### src/rtl/demux1to11_loader_pkg.sv
// Shared definitions for the 1-to-11 byte loader: register count,
// highest legal index, FSM encoding and a debug snapshot type.
package demux1to11_loader_pkg;

  localparam int         NUM_REGS = 11;
  localparam logic [3:0] MAX_SEL  = 4'd10;

  // Code 2'd3 is unused and steers back to IDLE in the next-state logic.
  typedef enum logic [1:0] {
    IDLE = 2'd0,
    LOAD = 2'd1,
    FIN  = 2'd2
  } state_t;

  // Snapshot of the control path, kept as one signal so checkers can bind to it.
  typedef struct packed {
    state_t     state;
    logic [3:0] index;
  } loader_dbg_t;

  // True when an index addresses one of the eleven registers.
  function automatic logic idx_legal(input logic [3:0] idx);
    return idx <= MAX_SEL;
  endfunction

endpackage

### src/rtl/demux_decode4to11.sv
// Decodes a 4-bit index plus enable into an 11-bit one-hot write enable.
// Indices 11..15 produce no enable and raise out_of_range instead.
module demux_decode4to11
  import demux1to11_loader_pkg::*;
(
  input  logic [3:0]          idx,
  input  logic                en,
  output logic [NUM_REGS-1:0] onehot,
  output logic                out_of_range
);

  // One-hot decode, gated by the enable and the legal index range.
  always_comb begin
    onehot       = '0;
    out_of_range = 1'b0;
    for (int i = 0; i < NUM_REGS; i++) begin
      onehot[i] = en && (idx == 4'(i));
    end
    out_of_range = en && !idx_legal(idx);
  end

endmodule

### src/rtl/demux1to11_loader.sv
// Scatters a byte stream into eleven registered byte outputs, either one
// addressed byte at a time (SEL/WR) or as an in-order burst (START then
// IN_VALID/IN_READY). Tracks which registers were written and pulses DONE
// when a burst completes and ERR on an illegal request.
//
// Burst handshake: a byte transfers on every rising edge where
// IN_VALID && IN_READY. IN_READY depends only on state (high in LOAD);
// the source may hold IN_VALID low for any number of cycles to stall.
module demux1to11_loader
  import demux1to11_loader_pkg::*;
#(
  parameter int WIDTH = 8
) (
  input  logic                CLK,
  input  logic                RST,
  input  logic [WIDTH-1:0]    IN,
  input  logic [3:0]          SEL,
  input  logic                WR,
  input  logic                START,
  input  logic                IN_VALID,
  output logic                IN_READY,
  output logic [WIDTH-1:0]    OUT0,
  output logic [WIDTH-1:0]    OUT1,
  output logic [WIDTH-1:0]    OUT2,
  output logic [WIDTH-1:0]    OUT3,
  output logic [WIDTH-1:0]    OUT4,
  output logic [WIDTH-1:0]    OUT5,
  output logic [WIDTH-1:0]    OUT6,
  output logic [WIDTH-1:0]    OUT7,
  output logic [WIDTH-1:0]    OUT8,
  output logic [WIDTH-1:0]    OUT9,
  output logic [WIDTH-1:0]    OUT10,
  output logic [NUM_REGS-1:0] WRITTEN,
  output logic                BUSY,
  output logic                DONE,
  output logic                ERR
);

  state_t              state_q, state_d;
  logic [3:0]          index_q, index_d;
  logic [NUM_REGS-1:0] written_q, written_d;
  logic                done_q, done_d;
  logic                err_q, err_d;
  logic [WIDTH-1:0]    bank_q [NUM_REGS];

  logic [3:0]          dec_idx;
  logic                dec_en;
  logic [NUM_REGS-1:0] wr_en;
  logic                dec_oor;

  loader_dbg_t         dbg;

  assign dbg = '{state: state_q, index: index_q};

  // Decoder source: the burst index while loading, otherwise the addressed
  // write. START in IDLE suppresses the addressed write entirely.
  always_comb begin
    dec_idx = SEL;
    dec_en  = 1'b0;
    if (state_q == LOAD) begin
      dec_idx = index_q;
      dec_en  = IN_VALID;
    end else if (state_q == IDLE) begin
      dec_idx = SEL;
      dec_en  = WR && !START;
    end
  end

  demux_decode4to11 u_decode (
    .idx          (dec_idx),
    .en           (dec_en),
    .onehot       (wr_en),
    .out_of_range (dec_oor)
  );

  // Next-state, burst index, written flags and pulse requests.
  always_comb begin
    state_d   = state_q;
    index_d   = index_q;
    written_d = written_q | wr_en;
    done_d    = 1'b0;
    err_d     = 1'b0;
    unique case (state_q)
      IDLE: begin
        if (START) begin
          state_d   = LOAD;
          index_d   = 4'd0;
          written_d = '0;
        end else begin
          err_d = dec_oor;
        end
      end
      LOAD: begin
        // Any addressed write during a burst is refused; START is ignored.
        err_d = WR;
        if (IN_VALID) begin
          if (index_q == MAX_SEL) begin
            index_d = 4'd0;
            state_d = FIN;
            done_d  = 1'b1;
          end else begin
            index_d = index_q + 4'd1;
          end
        end
      end
      FIN: begin
        state_d = IDLE;
      end
      default: begin
        state_d = IDLE;
        index_d = 4'd0;
      end
    endcase
  end

  // Control registers: state, index, written flags and the two pulses.
  always_ff @(posedge CLK) begin
    if (RST) begin
      state_q   <= IDLE;
      index_q   <= 4'd0;
      written_q <= '0;
      done_q    <= 1'b0;
      err_q     <= 1'b0;
    end else begin
      state_q   <= state_d;
      index_q   <= index_d;
      written_q <= written_d;
      done_q    <= done_d;
      err_q     <= err_d;
    end
  end

  // Byte bank: each register loads IN when its one-hot enable is set.
  always_ff @(posedge CLK) begin
    if (RST) begin
      for (int i = 0; i < NUM_REGS; i++) begin
        bank_q[i] <= '0;
      end
    end else begin
      for (int i = 0; i < NUM_REGS; i++) begin
        if (wr_en[i]) begin
          bank_q[i] <= IN;
        end
      end
    end
  end

  assign IN_READY = (state_q == LOAD);
  assign BUSY     = (state_q == LOAD);
  assign DONE     = done_q;
  assign ERR      = err_q;
  assign WRITTEN  = written_q;

  assign OUT0  = bank_q[0];
  assign OUT1  = bank_q[1];
  assign OUT2  = bank_q[2];
  assign OUT3  = bank_q[3];
  assign OUT4  = bank_q[4];
  assign OUT5  = bank_q[5];
  assign OUT6  = bank_q[6];
  assign OUT7  = bank_q[7];
  assign OUT8  = bank_q[8];
  assign OUT9  = bank_q[9];
  assign OUT10 = bank_q[10];

endmodule
### config.mk
export PLATFORM = asap7
export DESIGN_NAME = demux1to11_loader
export DESIGN_NICKNAME = d
export VERILOG_FILES = /design/src/rtl/demux1to11_loader_pkg.sv /design/src/rtl/demux_decode4to11.sv /design/src/rtl/demux1to11_loader.sv
export SDC_FILE = /design/constraint.sdc
export NUM_CORES = 1
export LEC_CHECK = 0
export BUFFER_PORTS_ARGS = -buffer_cell BUFx2_ASAP7_75t_R
export CAP_MARGIN = 15
export CORE_AREA = 1 1 14.8 15
export CORNER = BC
export DETAILED_ROUTE_END_ITERATION = 7
export DIE_AREA = 0 0 15.8 16
export GPL_TIMING_DRIVEN = 0
export PLACE_DENSITY = 0.62
export SLEW_MARGIN = 20
export SYNTH_ARGS = -nofsm -noshare
export SYNTH_HDL_FRONTEND = slang
export SYNTH_SLANG_ARGS = --single-unit
### constraint.sdc
# times in ps, capacitances in fF
create_clock -name CLK -period 220 [get_ports CLK]
set_input_delay 11 -clock CLK [delete_from_list [all_inputs] [get_ports CLK]]
set_output_delay 11 -clock CLK [all_outputs]
set_load 0.5 [all_outputs]
### asap7_excerpts/config.mk
# Some lines of asap7/config.mk
# The design's config.mk overrides what is set with ?=.
export DONT_USE_CELLS          = *x1p*_ASAP7* *xp*_ASAP7*
export DONT_USE_CELLS          += SDF* ICG*
export IO_PLACER_H             ?= M4
export IO_PLACER_V             ?= M5
export MIN_ROUTING_LAYER       ?= M2
export MIN_CLK_ROUTING_LAYER   ?= M4
export MAX_ROUTING_LAYER       ?= M7
### asap7_excerpts/tech.lef
# Some lines of asap7/lef/asap7_tech_1x_201209.lef
LAYER M2
  TYPE ROUTING ;
  DIRECTION HORIZONTAL ;
  WIDTH 0.018 ;
  PITCH 0.045 0.036 ;
END M2
LAYER M3
  TYPE ROUTING ;
  DIRECTION VERTICAL ;
  PITCH 0.036 ;
  WIDTH 0.018 ;
END M3
LAYER M4
  TYPE ROUTING ;
  DIRECTION HORIZONTAL ;
  PITCH 0.048 ;
  WIDTH 0.024 ;
END M4
LAYER M5
  TYPE ROUTING ;
  DIRECTION VERTICAL ;
  PITCH 0.048 ;
  WIDTH 0.024 ;
END M5
LAYER M6
  TYPE ROUTING ;
  DIRECTION HORIZONTAL ;
  PITCH 0.064 ;
  WIDTH 0.032 ;
END M6
LAYER M7
  TYPE ROUTING ;
  DIRECTION VERTICAL ;
  PITCH 0.064 ;
  WIDTH 0.032 ;
  TYPE ROUTING ;
  DIRECTION VERTICAL ;
END M7
# Some lines of asap7/lef/asap7sc7p5t_28_R_1x_220121a.lef
SITE asap7sc7p5t
  CLASS CORE ;
  SIZE 0.054 BY 0.270 ;
END asap7sc7p5t
### asap7_excerpts/setRC.tcl
# Some lines of asap7/setRC.tcl
# kohm/um and fF/um, for estimates until the routed wires are extracted.
set_layer_rc -layer M2 -resistance 4.62311E-02 -capacitance 1.84542E-01
set_layer_rc -layer M3 -resistance 3.63251E-02 -capacitance 1.53955E-01
set_layer_rc -layer M4 -resistance 2.03083E-02 -capacitance 1.89434E-01
set_layer_rc -layer M5 -resistance 1.93005E-02 -capacitance 1.71593E-01
set_layer_rc -layer M6 -resistance 1.18619E-02 -capacitance 1.76146E-01
set_layer_rc -layer M7 -resistance 1.25311E-02 -capacitance 1.47030E-01
set_wire_rc -signal -resistance 3.23151E-02 -capacitance 1.73323E-01
set_wire_rc -clock -resistance 5.13971E-02 -capacitance 1.44549E-01
### asap7_excerpts/cells.lib
/* An excerpt, not the whole library; the values are those that the flow read. It holds, for a
   selection of cell families, the type with the most total area after synthesis of the first run.
   It also covers part of the worst setup path after synthesis of the first run. Delay tables are
   given for some arcs of that path, cut to the rows and columns near its slews and loads. Of an
   arc's conditions, only those that set its delay on the path are kept. All files have the units
   and conditions of the first. Everything else is left out. */
/* asap7/lib/NLDM/asap7sc7p5t_AO_RVT_FF_nldm_211120.lib.gz */
library (asap7sc7p5t_AO_RVT_FF_nldm_211120) {
  delay_model : table_lookup;
  capacitive_load_unit (1,ff);
  leakage_power_unit : "1pW";
  time_unit : "1ps";
  voltage_unit : "1V";
  nom_temperature : 0;
  nom_voltage : 0.77;
  operating_conditions (PVT_0P77V_0C) {
    process : 1;
    temperature : 0;
    voltage : 0.77;
  }
  lu_table_template (delay_template_7x7_x1) {
    variable_1 : input_net_transition;
    variable_2 : total_output_net_capacitance;
  }
  cell (AO21x1_ASAP7_75t_R) {
    area : 0.08748;
    leakage_power () {
      value : 82.0151;
    }
    pin (Y) {
      direction : output;
      function : "(A1 * A2) + (B)";
    }
    pin (A1) {
      direction : input;
      capacitance : 0.620008;
      rise_capacitance : 0.620008;
      fall_capacitance : 0.611597;
    }
    pin (A2) {
      direction : input;
      capacitance : 0.634173;
      rise_capacitance : 0.634173;
      fall_capacitance : 0.634001;
    }
    pin (B) {
      direction : input;
      capacitance : 0.634463;
      rise_capacitance : 0.626818;
      fall_capacitance : 0.634463;
    }
  }
  cell (AOI22x1_ASAP7_75t_R) {
    area : 0.1458;
    pin (Y) {
      direction : output;
      function : "(!A1 * !B1) + (!A1 * !B2) + (!A2 * !B1) + (!A2 * !B2)";
      timing () {
        related_pin : "A2";
        timing_sense : negative_unate;
        timing_type : combinational;
        when : "(A1 * !B1 * B2)";
        cell_rise (delay_template_7x7_x1) {
          index_1 ("20, 40, 80");
          index_2 ("5.76, 11.52");
          values ( \
            "25.9836, 40.6921", \
            "32.3951, 47.1632", \
            "42.2538, 59.7625" \
          );
        }
      }
    }
    pin (A1) {
      direction : input;
      capacitance : 1.19891;
      rise_capacitance : 1.19891;
      fall_capacitance : 1.18192;
    }
    pin (A2) {
      direction : input;
      capacitance : 1.33496;
      rise_capacitance : 1.33496;
      fall_capacitance : 1.33453;
    }
    pin (B1) {
      direction : input;
      capacitance : 1.10319;
      rise_capacitance : 1.10246;
      fall_capacitance : 1.10319;
    }
    pin (B2) {
      direction : input;
      capacitance : 1.24856;
      rise_capacitance : 1.23395;
      fall_capacitance : 1.24856;
    }
  }
}
/* asap7/lib/NLDM/asap7sc7p5t_INVBUF_RVT_FF_nldm_220122.lib.gz */
library (asap7sc7p5t_INVBUF_RVT_FF_nldm_211120) {
  lu_table_template (delay_template_7x7_x1) {
    variable_1 : input_net_transition;
    variable_2 : total_output_net_capacitance;
  }
  cell (BUFx2_ASAP7_75t_R) {
    area : 0.0729;
    leakage_power () {
      value : 86.9786;
    }
    pin (Y) {
      direction : output;
      function : "A";
    }
    pin (A) {
      direction : input;
      capacitance : 0.577042;
      rise_capacitance : 0.577042;
      fall_capacitance : 0.576706;
    }
  }
  cell (BUFx3_ASAP7_75t_R) {
    area : 0.08748;
    pin (Y) {
      direction : output;
      function : "A";
      timing () {
        related_pin : "A";
        timing_sense : positive_unate;
        timing_type : combinational;
        cell_rise (delay_template_7x7_x1) {
          index_1 ("40, 80, 160");
          index_2 ("2.88, 5.76, 11.52, 23.04");
          values ( \
            "21.1285, 24.0605, 29.4169, 39.6587", \
            "25.8579, 28.8689, 34.2457, 44.549", \
            "31.8028, 35.0564, 40.4207, 50.6544" \
          );
        }
        cell_fall (delay_template_7x7_x1) {
          index_1 ("20, 40");
          index_2 ("5.76, 11.52, 23.04");
          values ( \
            "21.196, 26.0084, 35.091", \
            "26.0286, 30.9357, 40.0614" \
          );
        }
      }
    }
    pin (A) {
      direction : input;
      capacitance : 0.693513;
      rise_capacitance : 0.693366;
      fall_capacitance : 0.693513;
    }
  }
  cell (INVx1_ASAP7_75t_R) {
    area : 0.04374;
    leakage_power () {
      value : 32.6162;
    }
    pin (Y) {
      direction : output;
      function : "!A";
    }
    pin (A) {
      direction : input;
      capacitance : 0.683716;
      rise_capacitance : 0.683678;
      fall_capacitance : 0.683716;
    }
  }
}
/* asap7/lib/NLDM/asap7sc7p5t_OA_RVT_FF_nldm_211120.lib.gz */
library (asap7sc7p5t_OA_RVT_FF_nldm_211120) {
  lu_table_template (delay_template_7x7_x1) {
    variable_1 : input_net_transition;
    variable_2 : total_output_net_capacitance;
  }
  cell (OA211x2_ASAP7_75t_R) {
    area : 0.11664;
    leakage_power () {
      value : 109.87;
    }
    pin (Y) {
      direction : output;
      function : "(A1 * B * C) + (A2 * B * C)";
    }
    pin (A1) {
      direction : input;
      capacitance : 0.541166;
      rise_capacitance : 0.536639;
      fall_capacitance : 0.541166;
    }
    pin (A2) {
      direction : input;
      capacitance : 0.570419;
      rise_capacitance : 0.570067;
      fall_capacitance : 0.570419;
    }
    pin (B) {
      direction : input;
      capacitance : 0.437017;
      rise_capacitance : 0.437017;
      fall_capacitance : 0.430291;
    }
    pin (C) {
      direction : input;
      capacitance : 0.447261;
      rise_capacitance : 0.447261;
      fall_capacitance : 0.439142;
    }
  }
  cell (OA21x2_ASAP7_75t_R) {
    area : 0.10206;
    pin (Y) {
      direction : output;
      function : "(A1 * B) + (A2 * B)";
      timing () {
        related_pin : "A1";
        timing_sense : positive_unate;
        timing_type : combinational;
        cell_rise (delay_template_7x7_x1) {
          index_1 ("5, 10, 20");
          index_2 ("1.44, 2.88, 5.76");
          values ( \
            "15.7801, 18.3333, 22.7067", \
            "17.2546, 19.8084, 24.1784", \
            "20.0816, 22.6091, 26.9702" \
          );
        }
      }
    }
    pin (A1) {
      direction : input;
      capacitance : 0.618357;
      rise_capacitance : 0.61012;
      fall_capacitance : 0.618357;
    }
    pin (A2) {
      direction : input;
      capacitance : 0.64849;
      rise_capacitance : 0.64849;
      fall_capacitance : 0.648421;
    }
    pin (B) {
      direction : input;
      capacitance : 0.636321;
      rise_capacitance : 0.636321;
      fall_capacitance : 0.629252;
    }
  }
}
/* asap7/lib/NLDM/asap7sc7p5t_SIMPLE_RVT_FF_nldm_211120.lib.gz */
library (asap7sc7p5t_SIMPLE_RVT_FF_nldm_250407) {
  lu_table_template (delay_template_7x7) {
    variable_1 : input_net_transition;
    variable_2 : total_output_net_capacitance;
  }
  cell (AND3x1_ASAP7_75t_R) {
    area : 0.08748;
    pin (Y) {
      direction : output;
      function : "(A * B * C)";
      timing () {
        related_pin : "C";
        timing_sense : positive_unate;
        timing_type : combinational;
        cell_rise (delay_template_7x7) {
          index_1 ("5, 10, 20, 40");
          index_2 ("0.72, 1.44");
          values ( \
            "17.1344, 19.7394", \
            "17.804, 20.4043", \
            "19.0026, 21.6116", \
            "20.7297, 23.4116" \
          );
        }
      }
    }
    pin (A) {
      direction : input;
      capacitance : 0.653322;
      rise_capacitance : 0.652422;
      fall_capacitance : 0.653322;
    }
    pin (B) {
      direction : input;
      capacitance : 0.612447;
      rise_capacitance : 0.612447;
      fall_capacitance : 0.601276;
    }
    pin (C) {
      direction : input;
      capacitance : 0.645417;
      rise_capacitance : 0.645417;
      fall_capacitance : 0.633478;
    }
  }
  cell (OR3x1_ASAP7_75t_R) {
    area : 0.08748;
    pin (Y) {
      direction : output;
      function : "(A) + (B) + (C)";
      timing () {
        related_pin : "B";
        timing_sense : positive_unate;
        timing_type : combinational;
        cell_fall (delay_template_7x7) {
          index_1 ("10, 20");
          index_2 ("1.44, 2.88, 5.76");
          values ( \
            "22.8326, 27.0857, 34.4821", \
            "25.0305, 29.2927, 36.6892" \
          );
        }
      }
    }
    pin (A) {
      direction : input;
      capacitance : 0.653695;
      rise_capacitance : 0.653695;
      fall_capacitance : 0.652467;
    }
    pin (B) {
      direction : input;
      capacitance : 0.613187;
      rise_capacitance : 0.60146;
      fall_capacitance : 0.613187;
    }
    pin (C) {
      direction : input;
      capacitance : 0.646268;
      rise_capacitance : 0.633163;
      fall_capacitance : 0.646268;
    }
  }
}
/* asap7/lib/NLDM/asap7sc7p5t_SEQ_RVT_FF_nldm_220123.lib */
library (asap7sc7p5t_SEQ_RVT_FF_nldm_220123) {
  lu_table_template (delay_template_7x7) {
    variable_1 : input_net_transition;
    variable_2 : total_output_net_capacitance;
  }
  cell (DFFHQNx1_ASAP7_75t_R) {
    area : 0.2916;
    leakage_power () {
      value : 150.698;
    }
    pin (QN) {
      direction : output;
      function : "IQN";
      timing () {
        related_pin : "CLK";
        timing_sense : non_unate;
        timing_type : rising_edge;
        cell_fall (delay_template_7x7) {
          index_1 ("5, 10");
          index_2 ("1.44, 2.88, 5.76");
          values ( \
            "35.789, 41.5655, 50.4255", \
            "37.3171, 43.095, 51.954" \
          );
        }
      }
    }
    pin (CLK) {
      direction : input;
      capacitance : 0.52201;
      rise_capacitance : 0.517449;
      fall_capacitance : 0.52201;
    }
    pin (D) {
      direction : input;
      capacitance : 0.62135;
      rise_capacitance : 0.62135;
      fall_capacitance : 0.619256;
    }
    ff (IQN,IQNN) {
      clocked_on : "CLK";
      next_state : "!D";
    }
  }
}
==> Cells and area after synthesis of the first run, for the excerpt's cell types <==
{ "synth_cells_by_type": {"columns": ["cell", "count", "total_area_um2"], "rows": [
  ["DFFHQNx1", 107, 31.201],
  ["OA211x2", 93, 10.848],
  ["AO21x1", 97, 8.486],
  ["INVx1", 115, 5.030],
  ["BUFx2", 34, 2.479],
  ["BUFx3", 8, 0.700],
  ["AND3x1", 5, 0.437],
  ["AOI22x1", 3, 0.437],
  ["OR3x1", 3, 0.262],
  ["OA21x2", 2, 0.204],
  ["types not in the excerpt (11)", 50, 5.424],
  ["all cells", 517, 65.508]
]} }

==> Cell delays on the worst setup path before layout of the first run <==
OpenSTA, ideal clock, no wires.
{ "synth_path_start": {"path_kind": "register -> register", "launch_clock_arrival_ps": 0.0} }
{ "synth_path_arcs": {"columns": ["cell", "arc", "edge_in_out", "in_slew_ps", "load_cap_fF", "cell_delay_ps"], "rows": [
  ["DFFHQNx1", "CLK to QN", "rise to fall", 0.0, 3.60, 42.2],
  ["BUFx3", "A to Y", "fall to fall", 28.1, 6.63, 23.9],
  ["OR3x1", "B to Y", "fall to fall", 14.7, 4.00, 31.0],
  ["AOI22x1", "A2 to Y", "fall to rise", 24.4, 8.30, 33.9],
  ["BUFx3", "A to Y", "rise to rise", 55.9, 6.69, 26.8],
  ["AND3x1", "C to Y", "rise to rise", 17.6, 0.61, 18.3],
  ["OA21x2", "A1 to Y", "rise to rise", 8.8, 0.62, 15.4]
]} }
{ "synth_path_end": {"arrival_ps": 191.6, "t_required_ps": 204.9, "path_slack_ps": 13.3} }

==> results of run 1 <==
## cell type report
type                            instances  area, sq um  share of cell area [%]
Clock inverter                          5       0.4957                  0.6079
Buffer                                 42        3.251                   3.987
Timing Repair Buffer                  147        10.91                   13.37
Tap cell                              102        2.974                   3.647
Clock buffer                           11        1.589                   1.949
Multi-Input combinational cell        253        26.10                   32.00
Sequential cell                       107        31.20                   38.26
Inverter                              115        5.030                   6.168
## worst min-delay path: stages
cell and delay (ps):
BUFx2 10, BUFx2 11, BUFx2 13, AOI21x1 7, AND2x2 15
## kinds of logic after synthesis
kind of cell	Yosys count	synth area share, %
and+or+nand+nor	40	5.586
buffers and inverters	157	12.53
DFF	107	47.63
AOI/OAI and AO/OA	210	33.52
xor gates and xnor gates	3	0.7345
## synth_stat cells
master / count / share of area, %
INVx1: 115 / 7.7
DFFHQNx1: 107 / 48
AO21x1: 97 / 13
OA211x2: 93 / 17
BUFx2: 34 / 3.8
NAND2x1: 15 / 2.0
AOI21x1: 13 / 2.3
BUFx3: 8 / 1.1
AND2x2: 6 / 0.80
AND3x1: 5 / 0.67
OR4x1: 4 / 0.62
AOI22x1: 3 / 0.67
OR3x1: 3 / 0.40
XNOR2x2: 3 / 0.73
AO211x2: 2 / 0.71
NOR2x1: 2 / 0.27
OA21x2: 2 / 0.31
OR2x2: 2 / 0.27
AND2x4: 1 / 0.22
AND4x1: 1 / 0.16
AND5x1: 1 / 0.18
## per-stage QoR
stage | cells | util, % | cell area, sq um
2_1_floorplan | 517 | - | 65.51
3_3_place_gp | 738 | 40.69 | 77.16
3_5_place_dp | 738 | 40.69 | 77.16
4_1_cts | 777 | 42.68 | 80.93
5_1_grt | 782 | 43.01 | 81.55
6_report | 782 | 43.01 | 81.55
## metal layers
metal	share of wire (%)	routed length (um)	GRT usage (%)	vias up
M1	-	-	-	2042
M2	39	669	18.23	2795
M3	48	821	16.03	335
M4	9.0	154	2.577	77
M5	3.7	64	2.734	0
M6	0	0	0	0
M7	0	0	0	-
## report_power, final
group	switching [mW]	internal [mW]	total, mW
Sequential	0.00599	0.754	0.760
Combinational	0.107	0.0935	0.201
Clock	0.268	0.208	0.476
Total	0.381	1.06	1.44
## how the worst min path moves through the flow
stage,to,depth (start not counted),startpoint,slack (ps)
2_1_floorplan,index_q[0]$_SDFFE_PP0P_,2,RST,21
4_1_cts,index_q[1]$_SDFFE_PP0P_,5,RST,0.7
6_report,index_q[1]$_SDFFE_PP0P_,5,RST,2
3_3_place_gp,bank_q[6][1]$_SDFFCE_PN0P_,2,IN[1],35
5_1_grt,bank_q[6][1]$_SDFFCE_PN0P_,4,IN[1],0.2
3_5_place_dp,bank_q[6][3]$_SDFFCE_PN0P_,2,IN[3],35
## registers in the layout, indices dropped and copies added (netlist names)
name	cells
bank_q	88
WRITTEN	11
index_q	4
state_q	2
DONE	1
ERR	1
## repair_timing
item                                   CTS  global route
pin swaps                                1             3
setup buffers                            1             4
hold buffers                            22             1
setup endpoints to repair               20            80
resized for setup                        0             5
endpoints found under the hold margin   17             1
==> results.cfg, run 1 <==
[run_status]
status = complete, no violations

[sta]
worst_pin_slew_ps = 62.30
worst_hold_slack_ps = 2.058
final.setup.worst_slack_ps = 6.208
finClkSkew_ps = 4.417
fmax_ghz = 4.677
min_period_over_period_pct = 97.18
slew-limit-headroom_pct = 80.53
period_needed_ps = 213.8
hold_viol = 0
finalMaxSlewViolations = 0
setup_viol = 0
tns_ps = 0
rsz0062_at_grt = false

[worst_setup_path]
path_cells = INVx1, AND2x4, AO21x1, BUFx2, BUFx2, AO21x1, OA211x2
cpMaxStageDelayCell = DFFHQNx1
crit_fanout = 10
r2r_cells = 7
r2r_setup_slack_ps = 6
critPathTopFamily = buffers and inverters
max_stage_delay_ps = 50
cp.arrival_ps = 265
end_kind = flip-flop
crit_path_start = state_q[0]$_SDFFE_PP0P_
critPathLaunchType = flip-flop
crit_type = reg2reg
cp.required_ps = 271
path_buf_inv = 3
path_depth = 7
r2r_end = bank_q[10][1]$_SDFFCE_PP0P_
critPathCapture = bank_q[10][1]$_SDFFCE_PP0P_
reg2reg_from = state_q[0]$_SDFFE_PP0P_

[clocking]
cts_sinks = 107
clk_latency_ps = 52
htree_num_levels = 3
cts-buffers-inserted = 9
root_buffer = BUFx4
max-clock-path-buffers = 2
cts_tree = done
clk_pin_slew_ps = 25

[floorplan]
dieArea_sq_um = 252.8
rows = 51
die_y_um = 16
core-area_sq_um = 189.6
start_util_pct = 34.55
io_pins = 120
die_w_um = 15.80

[route]
wl_um = 1708
drt_iter0_markers = 130
vias_per_cell = 6.712
final_antenna_net_count = 0
dr.pass1.iters = 4
wl_per_cell_um = 2.184
drc = 0
vias = 5249

[flow_run]
cap_violations = 0

[place]
dp_hpwl_um = 1237
gp_congestion = 0.5363
pre_cts_slack_ps = -4.426
port_buffers = 119

[yosys]
ys_ff_latch = 107
syn_nets = 534
synth.distinct_cells = 21
synth_cells = 517
yosysWarnings = 1
netlist_area_sq_um = 65.51
yosysSeqAreaShare_pct = 47.63
avgSynthCellArea_sq_um = 0.1267

[global_routing]
grt_max_degree = 19
first_global_vias = 4852
gr-total-overflow = 0
grt_pass1_wl_um = 2553
grtUsageTotal_pct = 8.116

[layout]
final_common_cell = BUFx2
mostFrequentLayoutCells = BUFx2, INVx1, DFFHQNx1
fin_nets = 692
diodes = 0
nFillCells = 996
area_growth_pct = 24.48
layout-drive-gt1-share_pct = 46.18

[pwr]
finalPower_mw = 1.437
p_per_area_nw_per_um2 = 17620
irDropWorstVdd_uv = 4864
leakage_nw = 55.31

[worst_hold_path]
hold_path_class = in2reg
(Power assumes the default switching activity.)
==> run 2, diff against run 1 <==
--- a/config.mk
+++ b/config.mk
@@ -10,4 +10,6 @@
 export CORE_AREA = 1 1 14.8 15
 export CORNER = BC
+export CTS_BUF_LIST = BUFx4_ASAP7_75t_R BUFx8_ASAP7_75t_R
+export CTS_CLUSTER_DIAMETER = 40
 export DETAILED_ROUTE_END_ITERATION = 7
 export DIE_AREA = 0 0 15.8 16
==> constraint.sdc (replaced) <==
# times in ps, capacitances in fF
create_clock -name CLK -period 220 [get_ports CLK]
set_input_delay 33 -clock CLK [delete_from_list [all_inputs] [get_ports CLK]]
set_output_delay 33 -clock CLK [all_outputs]
set_load 0.5 [all_outputs]
==> run 2 against run 1 <==
Compared with the run above: count of clock-buffer cells in the layout shrank 2; first-iteration DRC count is 0.77% lower; cell count decreased by 1.9%; total power shrank 6.5%; critical endpoint unchanged; largest power group unchanged; highest routed layer unchanged.
==> results.cfg, run 2 (synthesized netlist as in run 1, its figures left out) <==
[layout]
layout-drive-gt1-share_pct = 44.96
final_common_cell = BUFx2
nFillCells = 981
largest_register = bank_q
post-route-util_pct = 42.15
fin_nets = 677
area_growth_pct = 22.01
mostFrequentLayoutCells = BUFx2, INVx1, DFFHQNx1
largest_reg_flops = 88
diodes = 0

[clocking]
root_buffer = BUFx4
max-clock-path-buffers = 2
cts_sinks = 107
cts-buffers-inserted = 9
cts_tree = done
htree_num_levels = 3
clk_latency_ps = 52
clk_pin_slew_ps = 24

[worst_hold_path]
hold_path_class = in2reg

[floorplan]
io_pins = 120
rows = 51
core-area_sq_um = 189.6
die_y_um = 16
start_util_pct = 34.55
dieArea_sq_um = 252.8
die_w_um = 15.80

[global_routing]
grtUsagem4_pct = 2.656
grt_pass1_wl_um = 2524
grt.busiest_layer = M2
first_global_vias = 4766
grt_max_degree = 19
grt_use_m2_pct = 17.99
gr-total-overflow = 0
grtUsageTotal_pct = 8.048
grt_use_m3_pct = 15.88

[route]
wl_per_cell_um = 2.210
drc = 0
vias = 5200
vias_per_cell = 6.780
wl_um = 1695
final_antenna_net_count = 0
drt_iter0_markers = 129
dr.pass1.iters = 4

[pwr]
p_per_area_nw_per_um2 = 16800
switching_share_pct = 28.19
seqPwrFrac_pct = 56.6
switching_power_mw = 0.3786
internal_power_mw = 0.9644
p_comb_share_pct = 14.5
p_clk_share_pct = 29.0
irDropWorstVdd_uv = 4493
leakage_nw = 54.08

[worst_setup_path]
critPathLaunchType = flip-flop
cp.required_ps = 271
crit_type = reg2reg
cp.arrival_ps = 265
end_kind = flip-flop
crit_fanout = 10

[sta]
tns_ps = 0
worst_pin_slew_ps = 60.35
min_period_over_period_pct = 97.56
final.setup.worst_slack_ps = 5.359
finClkSkew_ps = 4.087
finalMaxSlewViolations = 0
setup_viol = 0
fmax_ghz = 4.659
slew-limit-headroom_pct = 81.14
hold_viol = 0
rsz0062_at_grt = false
period_needed_ps = 214.6

[place]
port_buffers = 119
gp_congestion = 0.5363
pre_cts_slack_ps = -4.426
dp_hpwl_um = 1237

[flow_run]
cap_violations = 0

[run_status]
status = complete, no violations
-- run 2: critical path, stage by stage, from the launching register on --
cell	delay, ps
DFFHQNx1	50
INVx1	21
AND2x4	23
AO21x1	17
BUFx2	23
BUFx2	29
AO21x1	19
OA211x2	25
-- run 2: power groups by stage --
stage          logic (mW)  registers (mW)  clock network, mW
2_1_floorplan       0.137           0.790                  0
3_3_place_gp        0.185           0.790                  0
3_5_place_dp        0.187           0.790                  0
4_1_cts             0.190           0.760              0.393
5_1_grt             0.204           0.761              0.411
6_report            0.194           0.760              0.389
-- run 2: path summary, 6_finish.rpt --
check | startpoint | to | slack [ps] | cells past startpoint
max | state_q[0]$_SDFFE_PP0P_ | bank_q[10][1]$_SDFFCE_PP0P_ | 5 | 7
min reg2reg | WRITTEN[9]$_SDFF_PP0_ | WRITTEN[9]$_SDFF_PP0_ | 37 | 1
max reg2reg | state_q[0]$_SDFFE_PP0P_ | bank_q[10][1]$_SDFFCE_PP0P_ | 5 | 7
min | START | state_q[0]$_SDFFE_PP0P_ | 5 | 3
-- run 2: area by class of cell --
| class | instances | area [sq um] | share of cell area (%) |
|---|---|---|---|
| Tap cell | 102 | 2.974 | 3.721 |
| Multi-Input combinational cell | 253 | 26.10 | 32.65 |
| Clock buffer | 9 | 0.9185 | 1.149 |
| Timing Repair Buffer | 132 | 9.812 | 12.28 |
| Clock inverter | 7 | 0.6415 | 0.8026 |
| Inverter | 115 | 5.030 | 6.293 |
| Buffer | 42 | 3.251 | 4.068 |
| Sequential cell | 107 | 31.20 | 39.04 |
-- run 2: timing repair --
item                       4_1_cts  5_1_grt
hold buffers                     7        1
pin swaps                        1        3
hold endpoints to repair         7        1
setup buffers                    1        4
gates resized for setup          0        5
setup endpoints to repair       20       80
-- run 2: metrics by stage --
stage	hold WS (ps)	power, mW	area, sq um	instances
2_1_floorplan	35.21	0.9268	65.51	517
3_3_place_gp	36.49	0.9747	77.16	738
3_5_place_dp	36.36	0.9770	77.16	738
4_1_cts	0.6910	1.343	79.32	762
5_1_grt	2.186	1.376	79.93	767
6_report	5.113	1.343	79.93	767
-- run 2: metal layers --
| metal | wire length [um] | share of wire [%] |
|---|---|---|
| M5 | 60 | 3.5 |
| M6 | 0 | 0 |
| M2 | 662 | 39 |
| M3 | 812 | 48 |
| M4 | 159 | 9.4 |
| M7 | 0 | 0 |
==> run 3, diff against run 2 <==
Settings changed: PLACE_DENSITY 0.62 to 0.64.
Clock period 220 ps to 190 ps, I/O delays scaled along.
==> run 3 against run 2 <==
Compared with the run above: the run now ends with setup timing unresolved; final area increased by 7.1%; clock skew shrank 0.51 ps; utilization is 3.0 points higher; first-iteration DRC count is 2.3% lower; global-route usage grew 0.44 points; largest power group unchanged; highest routed layer unchanged.
==> results.cfg, run 3 (synthesized netlist as in run 1, its figures left out) <==
[route]
vias_per_cell = 6.823
dr.pass1.iters = 3
wl_um = 1802
wl_per_cell_um = 2.281
drt_iter0_markers = 126
vias = 5390
drc = 0
final_antenna_net_count = 0

[floorplan]
dieArea_sq_um = 252.8
rows = 51
die_y_um = 16
start_util_pct = 34.55
core-area_sq_um = 189.6
io_pins = 120
die_w_um = 15.80

[layout]
area_growth_pct = 30.69
final_common_cell = BUFx2
nFillCells = 979
post-route-util_pct = 45.15
stdcell_count = 790
largest_reg_flops = 88
largest_register = bank_q
layout-drive-gt1-share_pct = 48.98
diodes = 0
mostFrequentLayoutCells = BUFx2, INVx1, DFFHQNx1
fin_nets = 701

[global_routing]
grt_max_degree = 16
grt_pass1_wl_um = 2695
first_global_vias = 5107
grtUsageTotal_pct = 8.493
gr-total-overflow = 0

[run_status]
status = finished with violations
failed_checks = setup timing

[sta]
final.setup.worst_slack_ps = -14.30
setup_viol = 90
rsz0062_at_grt = true
worst_pin_slew_ps = 60.61
finClkSkew_ps = 3.578
slew-limit-headroom_pct = 81.06
min_period_over_period_pct = 107.5
finalMaxSlewViolations = 0
hold_viol = 0
fmax_ghz = 4.895
tns_ps = -980.4
period_needed_ps = 204.3

[clocking]
root_buffer = BUFx4
clk_pin_slew_ps = 22
cts_sinks = 107
clk_latency_ps = 50
max-clock-path-buffers = 2
cts_tree = done
cts-buffers-inserted = 9
htree_num_levels = 3

[worst_setup_path]
cp_common_cell = BUFx6f
path_cells = BUFx3, INVx3, BUFx6f, AO211x2, AOI22x1, BUFx6f, BUFx6f, AO21x1, OA211x2
crit_fanout = 8
end_kind = flip-flop
cpMaxStageDelayCell = DFFHQNx1
cp.arrival_ps = 252
crit_type = reg2reg
cp.required_ps = 238
critPathLaunchType = flip-flop
max_stage_delay_ps = 48

[place]
port_buffers = 119
gp_congestion = 0.5408
dp_hpwl_um = 1243
dp_cells = 738

[flow_run]
cap_violations = 0

[pwr]
p_per_area_nw_per_um2 = 19040
irDropWorstVdd_uv = 5617
leakage_nw = 61.29
finalPower_mw = 1.630

[worst_hold_path]
hold_path_class = in2reg
run 3: report_power, final:
part           switching [mW]  leakage, nW  internal [mW]  total, mW
Combinational           0.142         42.4          0.135      0.277
Sequential            0.00685         17.6          0.873      0.879
Clock                   0.273         1.28          0.201      0.473
Total                   0.422         61.3           1.21       1.63
run 3: worst paths after layout:
kind	endpoint	cells past startpoint	from	slack, ps
setup reg to reg	bank_q[4][3]$_SDFFCE_PN0P_	9	state_q[0]$_SDFFE_PP0P_	-14
hold reg to reg	WRITTEN[3]$_SDFF_PP0_	1	WRITTEN[3]$_SDFF_PP0_	37
setup / recovery	bank_q[4][3]$_SDFFCE_PN0P_	9	state_q[0]$_SDFFE_PP0P_	-14
hold / removal	state_q[0]$_SDFFE_PP0P_	3	START	3
run 3: area by class of cell:
type | count | area (sq um) | area share, %
sequential | 107 | 31.20 | 36.44
inverter | 115 | 5.074 | 5.926
clock buffer | 13 | 1.545 | 1.805
timing repair buffer | 151 | 12.29 | 14.36
tap | 102 | 2.974 | 3.474
clock inverter | 2 | 0.1166 | 0.1362
buffer | 42 | 4.855 | 5.671
multi-input combinational | 258 | 27.56 | 32.19
run 3: critical path, delay by kind of cell (launching register included):
| kind | cells | cell delay, ps |
|---|---|---|
| flip-flops | 1 | 48 |
| buffers and inverters | 5 | 76 |
| AO/OA/AOI/OAI | 4 | 74 |
run 3: layer usage:
layer	up-vias	GRT usage (%)	routed length [um]
M1	2066	-	-
M2	2898	18.71	679
M3	352	17.30	887
M4	74	2.546	172
M5	0	2.734	63
M6	0	0	0
M7	-	0	0
run 3: what timing repair did:
item | in CTS | in global routing
gates cloned | 7 | 5
gates resized for setup | 53 | 22
endpoints found under the setup margin | 101 | 98
hold endpoints to repair | 10 | 0
pin swaps | 14 | 17
hold buffers | 8 | 0
setup buffers | 14 | 4
run 3: metrics by stage:
stage / setup slack, ps / hold slack (ps) / cell area (sq um)
after detailed placement: -30.31 / 36.58 / 77.43
after global placement: -29.41 / 36.48 / 77.43
after CTS: -8.824 / 1.066 / 84.10
final: -14.30 / 2.845 / 85.61
after floorplan: -13.35 / 35.21 / 65.79
after global routing: -16.12 / 0.5175 / 85.61
